`src/rtl/tdm_pkg.sv`:
```
// ----------------------------------------------------------------------------
// tdm_pkg
// Shared definitions for the TDM receive demultiplexer.
//   state_t    : receive FSM encoding (WAIT_SYNC = 1'b0, RECV = 1'b1)
//   slot_width : width of the slot index for an N-slot frame (at least 1)
// ----------------------------------------------------------------------------
package tdm_pkg;

    typedef enum logic {
        WAIT_SYNC = 1'b0,
        RECV      = 1'b1
    } state_t;

    // Width needed to hold slot indices 0..n-1; never narrower than one bit.
    function automatic int slot_width(input int n);
        return (n > 2) ? $clog2(n) : 1;
    endfunction

endpackage : tdm_pkg

```
`src/rtl/tdm_slot_cnt.sv`:
```
// ----------------------------------------------------------------------------
// tdm_slot_cnt
// Loadable modulo-N slot counter for the TDM receiver.
// Ports:
//   clk, rst_n : clock, synchronous active-low reset (slot -> 0)
//   clr        : force slot to 0 (frame complete)
//   load1      : force slot to 1 (sync beat captured as slot 0)
//   inc        : advance slot by one, wrapping at N-1
//   slot       : index of the next slot expected
//   last       : slot == N-1
// Priority: clr > load1 > inc.
// ----------------------------------------------------------------------------
module tdm_slot_cnt
    import tdm_pkg::*;
#(
    parameter int N  = 4,
    parameter int SW = slot_width(N)
) (
    input  logic          clk,
    input  logic          rst_n,
    input  logic          clr,
    input  logic          load1,
    input  logic          inc,
    output logic [SW-1:0] slot,
    output logic          last
);

    localparam logic [SW-1:0] LAST_IDX = SW'(N - 1);

    logic [SW-1:0] cnt;

    // NOTE: sequential state is updated with non-blocking assignments so every
    // register samples the pre-edge values of its neighbours.
    always_ff @(posedge clk) begin
        if (!rst_n) begin
            cnt <= '0;
        end else if (clr) begin
            cnt <= '0;
        end else if (load1) begin
            cnt <= SW'(1);
        end else if (inc) begin
            // Explicit wrap keeps non-power-of-two N inside 0..N-1.
            cnt <= (cnt == LAST_IDX) ? '0 : cnt + SW'(1);
        end
    end

    assign slot = cnt;
    assign last = (cnt == LAST_IDX);

endmodule : tdm_slot_cnt

```
`src/rtl/tdm_demux_rx.sv`:
```
// ----------------------------------------------------------------------------
// tdm_demux_rx
// Receive end of a TDM link: collects N W-bit slots, framed by a sync pulse on
// slot 0, into a shadow buffer and publishes the whole frame atomically.
// Ports:
//   clk, rst_n : clock, synchronous active-low reset
//   sync       : start-of-frame marker (qualified by in_valid)
//   in_valid   : in_data carries a slot this cycle
//   in_data    : slot payload (W bits)
//   out_data   : published frame, lane k at [k*W +: W]; holds between publishes
//   out_valid  : one-cycle pulse when out_data is updated
//   slot       : index of the next slot expected
//   frame_err  : one-cycle pulse when sync arrives before the frame completed
// Optional (macro TDM_PARITY_EN):
//   in_par     : even parity over in_data, sampled with in_valid
//   par_err    : one-cycle pulse instead of out_valid when any beat of the
//                completed frame had bad parity; out_data is then unchanged
// ----------------------------------------------------------------------------
module tdm_demux_rx
    import tdm_pkg::*;
#(
    parameter int N  = 4,
    parameter int W  = 8,
    parameter int SW = slot_width(N)
) (
    input  logic           clk,
    input  logic           rst_n,
    input  logic           sync,
    input  logic           in_valid,
    input  logic [W-1:0]   in_data,
`ifdef TDM_PARITY_EN
    input  logic           in_par,
    output logic           par_err,
`endif
    output logic [N*W-1:0] out_data,
    output logic           out_valid,
    output logic [SW-1:0]  slot,
    output logic           frame_err
);

    state_t         state;
    logic [W-1:0]   shadow [N];
    logic [N*W-1:0] frame_next;
    logic           last;
    logic           cnt_clr;
    logic           cnt_load1;
    logic           cnt_inc;

    // A sync beat always restarts the frame, from either state.
    assign cnt_load1 = in_valid && sync;
    assign cnt_clr   = (state == RECV) && in_valid && !sync && last;
    assign cnt_inc   = (state == RECV) && in_valid && !sync && !last;

    tdm_slot_cnt #(.N(N), .SW(SW)) u_slot_cnt (
        .clk   (clk),
        .rst_n (rst_n),
        .clr   (cnt_clr),
        .load1 (cnt_load1),
        .inc   (cnt_inc),
        .slot  (slot),
        .last  (last)
    );

    // Completed frame: shadow lanes with the final beat merged into lane N-1,
    // so the publish happens on the same edge that samples the last slot.
    // NOTE: every always_comb output is given a full default first so no latch
    // can be inferred.
    always_comb begin
        frame_next = '0;
        for (int k = 0; k < N; k++) begin
            frame_next[k*W +: W] = shadow[k];
        end
        frame_next[(N-1)*W +: W] = in_data;
    end

`ifdef TDM_PARITY_EN
    logic par_flag;
    logic beat_bad;

    // Even parity: in_par must equal the XOR of the payload bits.
    assign beat_bad = in_par != (^in_data);
`endif

    always_ff @(posedge clk) begin
        if (!rst_n) begin
            state     <= WAIT_SYNC;
            out_data  <= '0;
            out_valid <= 1'b0;
            frame_err <= 1'b0;
            // NOTE: the shadow buffer is a small register array, not a RAM, so
            // clearing it on reset is cheap and keeps reset state fully defined.
            for (int k = 0; k < N; k++) begin
                shadow[k] <= '0;
            end
`ifdef TDM_PARITY_EN
            par_err   <= 1'b0;
            par_flag  <= 1'b0;
`endif
        end else begin
            out_valid <= 1'b0;
            frame_err <= 1'b0;
`ifdef TDM_PARITY_EN
            par_err   <= 1'b0;
`endif
            unique case (state)
                WAIT_SYNC: begin
                    // Beats without sync are dropped silently here.
                    if (in_valid && sync) begin
                        shadow[0] <= in_data;
                        state     <= RECV;
`ifdef TDM_PARITY_EN
                        par_flag  <= beat_bad;
`endif
                    end
                end

                RECV: begin
                    if (in_valid && sync) begin
                        // Short frame: drop it and resync on this beat.
                        frame_err <= 1'b1;
                        shadow[0] <= in_data;
`ifdef TDM_PARITY_EN
                        par_flag  <= beat_bad;
`endif
                    end else if (in_valid) begin
                        shadow[slot] <= in_data;
                        if (last) begin
                            state <= WAIT_SYNC;
`ifdef TDM_PARITY_EN
                            if (par_flag || beat_bad) begin
                                par_err <= 1'b1;
                            end else begin
                                out_data  <= frame_next;
                                out_valid <= 1'b1;
                            end
                            par_flag <= 1'b0;
`else
                            out_data  <= frame_next;
                            out_valid <= 1'b1;
`endif
                        end else begin
`ifdef TDM_PARITY_EN
                            par_flag <= par_flag || beat_bad;
`endif
                        end
                    end
                end

                default: state <= WAIT_SYNC;
            endcase
        end
    end

endmodule : tdm_demux_rx

```
`config.mk`:
```
export PLATFORM = asap7
export DESIGN_NAME = tdm_demux_rx
export DESIGN_NICKNAME = d
export VERILOG_FILES = /design/src/rtl/tdm_pkg.sv /design/src/rtl/tdm_slot_cnt.sv /design/src/rtl/tdm_demux_rx.sv
export SDC_FILE = /design/constraint.sdc
export NUM_CORES = 1
export LEC_CHECK = 0
export BUFFER_PORTS_ARGS = -buffer_cell BUFx2_ASAP7_75t_R
export CORE_ASPECT_RATIO = 0.5
export CORE_UTILIZATION = 40
export CORNER = BC
export CTS_BUF_LIST = BUFx16f_ASAP7_75t_R
export CTS_CLUSTER_DIAMETER = 30
export DETAILED_ROUTE_END_ITERATION = 7
export GPL_TIMING_DRIVEN = 0
export PLACE_DENSITY_LB_ADDON = 0.15
export SLEW_MARGIN = 25
export SYNTH_ARGS = -nofsm -noshare
export SYNTH_HDL_FRONTEND = slang
export SYNTH_SLANG_ARGS = --single-unit
```
`constraint.sdc`:
```
# times in ps, capacitances in fF
create_clock -name clk -period 190 [get_ports clk]
set_input_delay 57 -clock clk [delete_from_list [all_inputs] [get_ports clk]]
set_output_delay 57 -clock clk [all_outputs]
set_load 0.5 [all_outputs]
```
==> key figures, run 1 <==
Yosys
  • Prevailing post-synth register cell: DFFHQNx1_ASAP7_75t_R
  • Sequential fraction of the synthesis area: 52.47%
  • Mean instance size in the synthesized netlist: 0.1378 sq um
  • Post-synthesis net count: 258
  • Number of unique standard cell types used by synthesis: 28
  • Post-synthesis instance total: 246
  • Cell area after technology mapping: 33.90 sq um
  • Synthesis Warnings: 2
  • Area share of xor/xnor cells in the synthesized design: 0%
  • Area share of and/or/nand/nor cells after synthesis: 10.49%
  • Synthesized-area fraction occupied by adder cells: 0%
  • Async set-reset flop share out of synthesis: 0%
  • Seq cells post-synth: 61
  • Share of the synthesized area in compound gates (AO/OA/AOI/OAI): 23.83%
  • Largest family of logic cells by synthesized area: compound AO/OA/AOI/OAI gates

Timing
  • Number of max-slew violations in the final report: 0
  • Fmax achieved: around 5400 MHz
  • Pin slew with the least headroom to its limit: 71.07 ps
  • Setup repair after global routing missed its margin: no
  • Post-layout min period: 185.2 ps
  • Worst max-slew margin expressed relative to the limit: around 78%
  • Count of endpoints failing hold in the final timing report: 0
  • Number of setup violations in the final report: 0
  • Layout Skew: between 2 and 3 ps
  • Tightest hold margin: 34.49 ps
  • Setup TNS after final layout: 0 ps
  • Tcrit/Tclk final: 97.45%

Routing
  • Via-to-Cell Ratio: between 6 and 7
  • Number of routed nets with antenna violations: 0
  • Count of routing violations after the opening detailed-route iteration: 48
  • Pre-antenna DRT Iters: 3
  • Vias: 2380
  • Wire length per cell: 1.913 um
  • DRC violations left: 0
  • WL final: 681 um

Cells and area
  • Fraction of final layout cells with drive strength greater than 1: 34.52%
  • Area growth from synthesis to layout: 24.09%
  • Antenna Cells: 0
  • Non-Filler Instances: 356
  • Highest-count cells in the layout ignoring fill and taps: DFFHQNx1_ASAP7_75t_R, INVx1_ASAP7_75t_R, BUFx2_ASAP7_75t_R
  • Net count, final: 318
  • Most frequent standard cell in the layout excluding fill and tap cells: DFFHQNx1_ASAP7_75t_R

Die
  • Die Span Y: 8.509 um
  • Initial cell density of the core: 42.12%
  • Floorplan core area: 80.48 sq um
  • Boundary pin count: 48
  • Total Die Area: 127.8 sq um
  • FP Rows: 23
  • Die Width: 15.02 um

CTS
  • CTS tree: built
  • CTS H-Tree Depth: 3
  • Clk Latency, worst-skew pair: around 36 ps
  • CTS Root Buffer Type: BUFx16f_ASAP7_75t_R
  • Num CTS Buffers: 9
  • Clock slew at reported path FFs: roughly 8 ps
  • Clock tree buffer depth: 2
  • Clock sinks: 61
  • Post-cts hold buffer count: 0

Worst setup path
  • Register-to-Register Setup Slack: 5 ps
  • Critical path endpoint category: flip-flop
  • Required time at the worst-slack endpoint: about 210 ps
  • Highest net fanout along the worst path: 10
  • Reg-to-reg startpoint: state$_SDFF_PN0_
  • Setup CP Type: flip-flop to flip-flop
  • Data arrival time at the worst-slack endpoint: 210 ps
  • Depth of the most critical reg-to-reg path: 6
  • Endpoint of the worst register-to-register path: out_data[19]$_SDFFE_PN0P_
  • Startpoint types: flip-flop

Placed design
  • RD Place Congestion: 0.5011
  • Detailed-placement wirelength estimate: around 500 um
  • Total instance count after detailed placement: 338
  • Number of buffer cells added on primary ports: 46

Power
  • Power dissipated by switching net loads: 0.2543 mW
  • Internal power summed over all cells: 0.9552 mW
  • Combinational cell fraction of total power: around 4.5%
  • Sequential fraction of design power: 41.5%
  • Peak supply drop: 10.53 mV
  • Switching power share of the total: 21.02%
  • Part of the power in the clock network: 54.1%
  • Lkg Pwr: around 28 nW
  • Power density cells: 28750 nW/um^2

Worst hold path
  • Startpoint of the most critical hold path: shadow[0][6]$_SDFFCE_PN0P_
  • Min-Delay Path Depth: 1
  • Classification of the worst-slack hold path: flip-flop to flip-flop
  • WHS Endpoint: out_data[6]$_SDFFE_PN0P_

Global route
  • Number of global-route vias before repair: roughly 2.2k
  • Wire length of the first global-routing pass: 1069 um
  • Overflow after GRT: 0
  • Global-route total usage across every layer: under 10%
  • Largest net degree at the start of global routing: 11

Outcome
  • Status: complete, no violations

Job
  • Count of maximum capacitance violations: 0
cells in the mapped netlist, types with 3 or more instances:
cell type / instances / area, sq um
DFFHQNx1_ASAP7_75t_R: 61 / 17.79
INVx1_ASAP7_75t_R: 56 / 2.449
AND3x1_ASAP7_75t_R: 25 / 2.187
AO21x1_ASAP7_75t_R: 17 / 1.487
AO32x1_ASAP7_75t_R: 16 / 1.866
BUFx2_ASAP7_75t_R: 13 / 0.9477
AO32x2_ASAP7_75t_R: 9 / 1.181
OA21x2_ASAP7_75t_R: 8 / 0.8165
AOI21x1_ASAP7_75t_R: 7 / 0.8165
OAI22x1_ASAP7_75t_R: 7 / 1.021
OA211x2_ASAP7_75t_R: 3 / 0.3499
OR5x1_ASAP7_75t_R: 3 / 0.3499
metal layers:
layer	wire length [um]	global-route usage, %
M2	275	15.36
M6	0	0
M4	79	3.324
M5	39	3.438
M3	286	12.01
M7	0	0
power groups by stage:
stage	clock network, mW	registers [mW]	logic (mW)
after CTS	0.659	0.502	0.0528
after global routing	0.674	0.501	0.0565
after global placement	0	0.512	0.0520
after detailed placement	0	0.512	0.0526
after floorplan	0	0.511	0.0382
final	0.654	0.501	0.0538
logic make-up (layout without fill, tap and decap cells):
logic type	Yosys count	after routing
and+or+nand+nor	39	39
DFF	61	61
buffers and inverters	76	140
AOI/OAI and AO/OA	70	70
registers in the layout, indices dropped and copies added (netlist names):
| name | count |
|---|---|
| state | 1 |
| frame_err | 1 |
| shadow | 24 |
| out_valid | 1 |
| out_data | 32 |
| u_slot_cnt.slot | 2 |
worst max path at each step:
stage | from | end | slack [ps] | cells past startpoint
CTS | u_slot_cnt.slot[1]$_SDFFE_PP0P_ | out_data[16]$_SDFFE_PN0P_ | 2 | 6
floorplan | rst_n | out_data[10]$_SDFFE_PN0P_ | 0.9 | 7
detailed placement | in_valid | out_data[16]$_SDFFE_PN0P_ | -13 | 7
global route | state$_SDFF_PN0_ | out_data[19]$_SDFFE_PN0P_ | 0.1 | 6
finish | state$_SDFF_PN0_ | out_data[19]$_SDFFE_PN0P_ | 5 | 6
global placement | in_valid | out_data[4]$_SDFFE_PN0P_ | -13 | 7
stage by stage:
step	power (mW)	util (%)	cell area (sq um)	setup slack (ps)
2_1_floorplan	0.5495	-	33.90	0.9462
3_3_place_gp	0.5637	47.95	38.59	-12.76
3_5_place_dp	0.5644	47.95	38.59	-13.39
4_1_cts	1.214	51.92	41.79	2.101
5_1_grt	1.232	52.26	42.06	0.1145
6_report	1.209	52.26	42.06	4.848
repair_timing:
| item | 4_1_cts | 5_1_grt |
|---|---|---|
| setup buffers | 0 | 3 |
| endpoints found under the setup margin | 0 | 19 |
| gates resized for setup | 0 | 1 |
worst max-delay path: stages, from the launching register on:
cell                  delay, ps
DFFHQNx1_ASAP7_75t_R         45
OR2x2_ASAP7_75t_R            24
OR5x1_ASAP7_75t_R            35
BUFx6f_ASAP7_75t_R           20
INVx8_ASAP7_75t_R             9
BUFx12f_ASAP7_75t_R          15
AO32x2_ASAP7_75t_R           21
cell type report:
type                       instances  area [sq um]
multi-input combinational        109         11.63
fill                             404         38.42
tap                               46         1.341
clock buffer                       9         2.887
clock inverter                     6        0.3062
sequential                        61         17.80
buffer                            18         1.823
inverter                          58         2.654
timing repair buffer              49         3.616
Power figures use the tool's default switching activity.
==> inputs of run 2 (changes only) <==
CORE_UTILIZATION = 50   (was 40)
==> run 2 against run 1 <==
Net effect:
- core utilization increased by 11 points
- wire length down 3.7%
- highest routed layer unchanged
- flip-flop and latch count unchanged
- design area decreased by 0.55%
- clock skew decreased by 0.40 ps
- sequential share of layout area increased by 0.24 points
- combinational power decreased by 1%
- largest power group unchanged
==> key figures, run 2 (synthesized netlist as in run 1, its figures left out) <==
Routing
  • Vias: 2400 (+0.84%)
  • Number of routed nets with antenna violations: 0 (unchanged)
  • Wire length per cell: 1.874 um (-2.0%)
  • DRC violations left: 0 (unchanged)
  • Via-to-Cell Ratio: 6.857 (+2.6%)
  • Count of routing violations after the opening detailed-route iteration: 63 (+31%)
  • WL final: 656 um (-3.7%)
  • Pre-antenna DRT Iters: 4 (+1)

Power
  • Power density cells: 28850 nW/um^2 (+0.34%)
  • Power, Total: 1.207 mW (-0.21%)
  • Peak supply drop: 9.541 mV (-9.4%)
  • Lkg Pwr: 28.05 nW (-0.37%)

Global route
  • Global-route total usage across every layer: 8.129% (+1.2 points)
  • Overflow after GRT: 0 (unchanged)
  • Largest net degree at the start of global routing: 11 (unchanged)
  • Wire length of the first global-routing pass: 1041 um (-2.6%)
  • Number of global-route vias before repair: 2206 (-0.76%)

Worst setup path
  • Critical path's slowest cell: DFFHQNx1_ASAP7_75t_R
  • Endpoint of the worst register-to-register path: out_data[11]$_SDFFE_PN0P_
  • Critical path endpoint category: flip-flop
  • Total buffers and inverters traversed by the critical path: 3 (unchanged)
  • Largest incremental delay on the critical path: 45 ps (about the same)
  • Depth of the most critical reg-to-reg path: 6 (unchanged)
  • Cell type group with the largest total delay on the critical path: simple AND/OR/NAND/NOR gates
  • Startpoint types: flip-flop
  • Instance count on the critical path: 6 (unchanged)
  • Reg-to-reg startpoint: state$_SDFF_PN0_
  • Cell breakdown of the critical path: OR2x2 -> OR5x1 -> BUFx6f -> INVx8 -> BUFx12f -> AO32x2
  • Setup CP Type: flip-flop to flip-flop
  • Required time at the worst-slack endpoint: 216 ps (about the same)
  • Register-to-Register Setup Slack: 8 ps (+3 ps)
  • Highest net fanout along the worst path: 10 (unchanged)
  • Critical Path Start: state$_SDFF_PN0_
  • Data arrival time at the worst-slack endpoint: 208 ps (-2 ps)

Timing
  • Fmax achieved: 5487 MHz (+1.6%)
  • Setup TNS after final layout: 0 ps (unchanged)
  • Layout Skew: 2.278 ps (-0.4007 ps)
  • Number of setup violations in the final report: 0 (unchanged)
  • Setup repair after global routing missed its margin: no
  • Count of endpoints failing hold in the final timing report: 0 (unchanged)
  • Worst max-slew margin expressed relative to the limit: 77.74% (about the same)
  • Pin slew with the least headroom to its limit: 71.25 ps (+0.1796 ps)
  • Tcrit/Tclk final: 95.92% (-1.5 points)
  • Post-layout min period: 182.3 ps (-2.899 ps)
  • Number of max-slew violations in the final report: 0 (unchanged)

Cells and area
  • Max FFs per register: 32 (unchanged)
  • Fraction of final layout cells with drive strength greater than 1: 34.42% (-0.10 points)
  • Area growth from synthesis to layout: 23.40%
  • Fill cell total of the finished layout: 365 (-9.7%)
  • Highest-count cells in the layout ignoring fill and taps: DFFHQNx1_ASAP7_75t_R, BUFx2_ASAP7_75t_R, INVx1_ASAP7_75t_R
  • Share of the core filled with cells: 63.54% (+11 points)
  • Final instance area: 41.83 sq um (-0.55%)
  • Non-Filler Instances: 350 (-1.7%)
  • Antenna Cells: 0 (unchanged)
  • Net count, final: 317 (-0.31%)
  • Most frequent standard cell in the layout excluding fill and tap cells: DFFHQNx1_ASAP7_75t_R
  • Most flop-heavy register: out_data

Die
  • Die Span Y: 7.822 um (-8.1%)
  • Die Width: 13.64 um (-9.1%)
  • Total Die Area: 106.7 sq um (-16%)
  • Boundary pin count: 48 (unchanged)
  • FP Rows: 21 (-8.7%)
  • Initial cell density of the core: 51.49% (+9.4 points)
  • Floorplan core area: 65.83 sq um (-18%)

CTS
  • Clk Latency, worst-skew pair: 36 ps (about the same)
  • Clock sinks: 61 (unchanged)
  • CTS H-Tree Depth: 3 (unchanged)
  • CTS tree: built
  • Clock slew at reported path FFs: 7 ps (about the same)
  • Clock tree buffer depth: 2 (unchanged)
  • Post-cts hold buffer count: 0 (unchanged)
  • CTS Root Buffer Type: BUFx16f_ASAP7_75t_R
  • Num CTS Buffers: 9 (unchanged)

Worst hold path
  • Startpoint of the most critical hold path: shadow[0][3]$_SDFFCE_PN0P_
  • Classification of the worst-slack hold path: flip-flop to flip-flop
  • Min-Delay Path Depth: 1 (unchanged)
  • WHS Endpoint: out_data[3]$_SDFFE_PN0P_

Placed design
  • RD Place Congestion: 0.5744 (+15%)
  • Total instance count after detailed placement: 334 (-1.2%)
  • Detailed-placement wirelength estimate: 469.5 um (-4.9%)
  • Number of buffer cells added on primary ports: 46 (unchanged)
  • Instance area at placement: 38.48 sq um (-0.30%)

Outcome
  • Status: complete, no violations

Job
  • Count of maximum capacitance violations: 0 (unchanged)
-- run 2: changes by cell type in the layout (fill, tap and decap cells not counted) --
| cell | change |
|---|---|
| BUFx3_ASAP7_75t_R | -1 |
| INVx3_ASAP7_75t_R | +1 |
| INVx2_ASAP7_75t_R | -1 |
| INVx1_ASAP7_75t_R | -1 |
-- run 2: report_power, final --
| group | leakage, nW | internal [mW] | switching (mW) |
|---|---|---|---|
| logic | 14.9 | 0.0212 | 0.0318 |
| clock network | 3.08 | 0.436 | 0.216 |
| registers | 10.1 | 0.497 | 0.00443 |
-- run 2: through the flow --
step	hold WS [ps]	worst slack (ps)
floorplan	34.54	0.9462
global placement	35.32	-12.31
detailed placement	35.64	-13.48
CTS	35.70	4.067
global route	35.75	1.932
finish	34.94	7.747
-- run 2: how the worst max path moves through the flow --
stage	endpoint	slack, ps
floorplan	out_data[10]$_SDFFE_PN0P_	0.9
global placement	out_data[7]$_SDFFE_PN0P_	-12
detailed placement	out_data[2]$_SDFFE_PN0P_	-13
CTS	out_data[31]$_SDFFE_PN0P_	4
global route	out_data[11]$_SDFFE_PN0P_	2
finish	out_data[11]$_SDFFE_PN0P_	8
-- run 2: repair_timing --
item                                    4_1_cts  5_1_grt
setup buffers                                 0        2
endpoints found under the setup margin        0       19
gates resized for setup                       0        1
-- run 2: metal layers --
layer  share of wire [%]  global-route usage (%)  wire length, um
M2                    40                   18.44              261
M3                    43                   13.61              281
M4                    13                   5.650               86
M5                   4.0                   2.713               26
M6                     0                       0                0
M7                     0                       0                0
-- run 2: layout make-up --
type / count / area, sq um / share of cell area [%]
flip-flops and latches: 61 / 17.80 / 42.56
plain buffers: 18 / 1.823 / 4.357
multi-input cells: 109 / 11.63 / 27.81
inverters: 58 / 2.654 / 6.344
well taps: 42 / 1.225 / 2.928
repair buffers: 48 / 3.528 / 8.435
clock inverters: 5 / 0.2770 / 0.6623
clock buffers: 9 / 2.887 / 6.901
==> inputs of run 3 (changes only) <==
CORE_UTILIZATION = 55   (was 50)
CTS_BUF_LIST = unset   (was BUFx16f_ASAP7_75t_R)
clock period = 178 ps   (was 190 ps; I/O delays follow)
==> run 3 against run 2 <==
Net effect:
- clock-buffer cell count rose by 6
- wire length is the same
- register-to-register slack got worse by 8 ps
- die area down 7.3%
- highest routed layer unchanged
- combinational power grew 16%
- flip-flop and latch count did not move
- non-clock buffer count increased by 5
- sequential power rose by 5.2%
- core utilization grew 5.7 points
==> key figures, run 3 (synthesized netlist as in run 1, its figures left out) <==
Cells and area
  • Most flop-heavy register: out_data
  • Net count, final: 322 (+1.6%)
  • Share of the core filled with cells: 69.27% (+5.7 points)
  • Max FFs per register: 32 (unchanged)
  • Most frequent standard cell in the layout excluding fill and tap cells: DFFHQNx1_ASAP7_75t_R
  • Non-Filler Instances: 355 (+1.4%)
  • Fraction of final layout cells with drive strength greater than 1: 37.14% (+2.7 points)
  • Highest-count cells in the layout ignoring fill and taps: DFFHQNx1_ASAP7_75t_R, BUFx2_ASAP7_75t_R, INVx1_ASAP7_75t_R
  • Final instance area: 41.41 sq um (-1.0%)
  • Antenna Cells: 0 (unchanged)
  • Area growth from synthesis to layout: 22.15%

Routing
  • WL M4: 83 um (-3.5%)
  • Vias: 2473 (+3.0%)
  • Routed wire length on M3: 298 um (+6.0%)
  • Count of routing violations after the opening detailed-route iteration: 61 (-3.2%)
  • WL final: 656 um (unchanged)
  • Top metal layer carrying routed signals: M5
  • Number of routed nets with antenna violations: 0 (unchanged)
  • Length of routed wiring on M2: 242 um (-7.3%)
  • Pre-antenna DRT Iters: 2 (-2)
  • DRC violations left: 0 (unchanged)
  • Via-to-Cell Ratio: 6.966 (+1.6%)
  • Wire length per cell: 1.848 um (-1.4%)

Timing
  • Post-route worst setup slack: 0.2052 ps (-7.542 ps)
  • Setup repair after global routing missed its margin: yes
  • Layout Skew: 2.820 ps (+0.5421 ps)
  • Tightest hold margin: 22.28 ps (-12.65 ps)
  • Post-layout min period: 177.8 ps (-4.458 ps)
  • Count of endpoints failing hold in the final timing report: 0 (unchanged)
  • Worst max-slew margin expressed relative to the limit: 78.03% (+0.29 points)
  • Number of max-slew violations in the final report: 0 (unchanged)
  • Fmax achieved: 5624 MHz (+2.5%)
  • Pin slew with the least headroom to its limit: 70.31 ps (-0.9400 ps)
  • Number of setup violations in the final report: 0 (unchanged)
  • Tcrit/Tclk final: 99.88% (+4.0 points)
  • Setup TNS after final layout: 0 ps (unchanged)

Power
  • Combinational cell fraction of total power: 5.8% (+1.4 points)
  • Switching power share of the total: 21.37% (+0.45 points)
  • Power, Total: 1.059 mW (-12%)
  • Lkg Pwr: 27.70 nW (-1.2%)
  • Power density cells: 25580 nW/um^2 (-11%)
  • Power dissipated by switching net loads: 0.2263 mW (-10%)
  • Part of the power in the clock network: 44.3% (-9.8 points)
  • Sequential fraction of design power: 49.9% (+8.3 points)
  • Peak supply drop: 22.27 mV (+130%)
  • Internal power summed over all cells: 0.8327 mW (-13%)

CTS
  • Post-cts hold buffer count: 0 (unchanged)
  • CTS H-Tree Depth: 3 (unchanged)
  • Num CTS Buffers: 9 (unchanged)
  • Clock tree buffer depth: 2 (unchanged)
  • Clock sinks: 61 (unchanged)
  • CTS tree: built
  • CTS Root Buffer Type: BUFx4_ASAP7_75t_R
  • Clock slew at reported path FFs: 16 ps (+8 ps)
  • Clk Latency, worst-skew pair: 46 ps (+9 ps)

Worst setup path
  • Critical path endpoint category: flip-flop
  • Cell breakdown of the critical path: OR2x2 -> OR5x1 -> BUFx6f -> INVx8 -> BUFx12f -> AO32x1
  • Critical path's slowest cell: DFFHQNx2_ASAP7_75t_R
  • Data arrival time at the worst-slack endpoint: 215 ps (+7 ps)
  • Highest net fanout along the worst path: 10 (unchanged)
  • Setup CP Type: flip-flop to flip-flop
  • Required time at the worst-slack endpoint: 215 ps (about the same)
  • Startpoint types: flip-flop
  • Largest incremental delay on the critical path: 50 ps (+4 ps)

Global route
  • Number of global-route vias before repair: 2274 (+3.1%)
  • Largest net degree at the start of global routing: 11 (unchanged)
  • Global-route total usage across every layer: 8.428% (+0.30 points)
  • Overflow after GRT: 0 (unchanged)
  • Wire length of the first global-routing pass: 1024 um (-1.6%)

Placed design
  • Instance area at placement: 38.59 sq um (+0.30%)
  • Detailed-placement wirelength estimate: 474 um (+0.96%)
  • RD Place Congestion: 0.6252 (+8.8%)
  • Total instance count after detailed placement: 332 (-0.60%)
  • Number of buffer cells added on primary ports: 46 (unchanged)
  • Post-placement setup slack: -22.24 ps (-8.754 ps)

Die
  • Floorplan core area: 59.78 sq um (-9.2%)
  • Total Die Area: 98.93 sq um (-7.3%)
  • Boundary pin count: 48 (unchanged)
  • Die Span Y: 7.551 um (-3.5%)
  • Initial cell density of the core: 56.71% (+5.2 points)
  • Die Width: 13.10 um (-4.0%)
  • FP Rows: 20 (-4.8%)

Outcome
  • Status: complete, no violations

Job
  • Count of maximum capacitance violations: 0 (unchanged)

Worst hold path
  • Classification of the worst-slack hold path: input port to flip-flop
==> run 3: cell type report <==
| cell class | instances | area [sq um] |
|---|---|---|
| fill | 316 | 18.37 |
| sequential | 61 | 17.80 |
| multi-input combinational | 109 | 11.63 |
| timing repair buffer | 53 | 4.024 |
| inverter | 58 | 2.697 |
| clock buffer | 15 | 2.012 |
| buffer | 18 | 1.997 |
| tap | 40 | 1.166 |
| clock inverter | 1 | 0.07290 |
==> run 3: power by group through the flow <==
stage | combinational [mW] | clock, mW | sequential (mW)
detailed placement | 0.0573 | 0 | 0.546
global route | 0.0645 | 0.488 | 0.528
floorplan | 0.0422 | 0 | 0.546
global placement | 0.0564 | 0 | 0.546
finish | 0.0617 | 0.469 | 0.528
CTS | 0.0608 | 0.474 | 0.528
==> run 3: layer usage <==
metal | up-vias | track usage (%)
M7 | - | 0
M6 | 0 | 0
M5 | 0 | 3.964
M4 | 49 | 4.249
M3 | 170 | 15.12
M2 | 1286 | 18.52
M1 | 968 | -
==> run 3: repair_timing <==
action,4_1_cts,5_1_grt
pin swaps,0,3
resized for setup,0,4
setup endpoints to repair,22,21
setup buffers,4,3
==> run 3: final timing paths <==
kind | startpoint | end | slack [ps] | depth (start not counted)
hold / removal | rst_n | u_slot_cnt.slot[1]$_SDFFE_PP0P_ | 22 | 3
setup reg to reg | u_slot_cnt.slot[1]$_SDFFE_PP0P_ | out_data[14]$_SDFFE_PN0P_ | 0.2 | 6
hold reg to reg | out_data[5]$_SDFFE_PN0P_ | out_data[5]$_SDFFE_PN0P_ | 36 | 1
setup / recovery | u_slot_cnt.slot[1]$_SDFFE_PP0P_ | out_data[14]$_SDFFE_PN0P_ | 0.2 | 6
==> run 3: critical path, delay by kind of cell (launching register included) <==
family | cells | cell delay, ps
simple gates | 2 | 57
flops | 1 | 50
buf+inv | 3 | 39
compound gates | 1 | 18
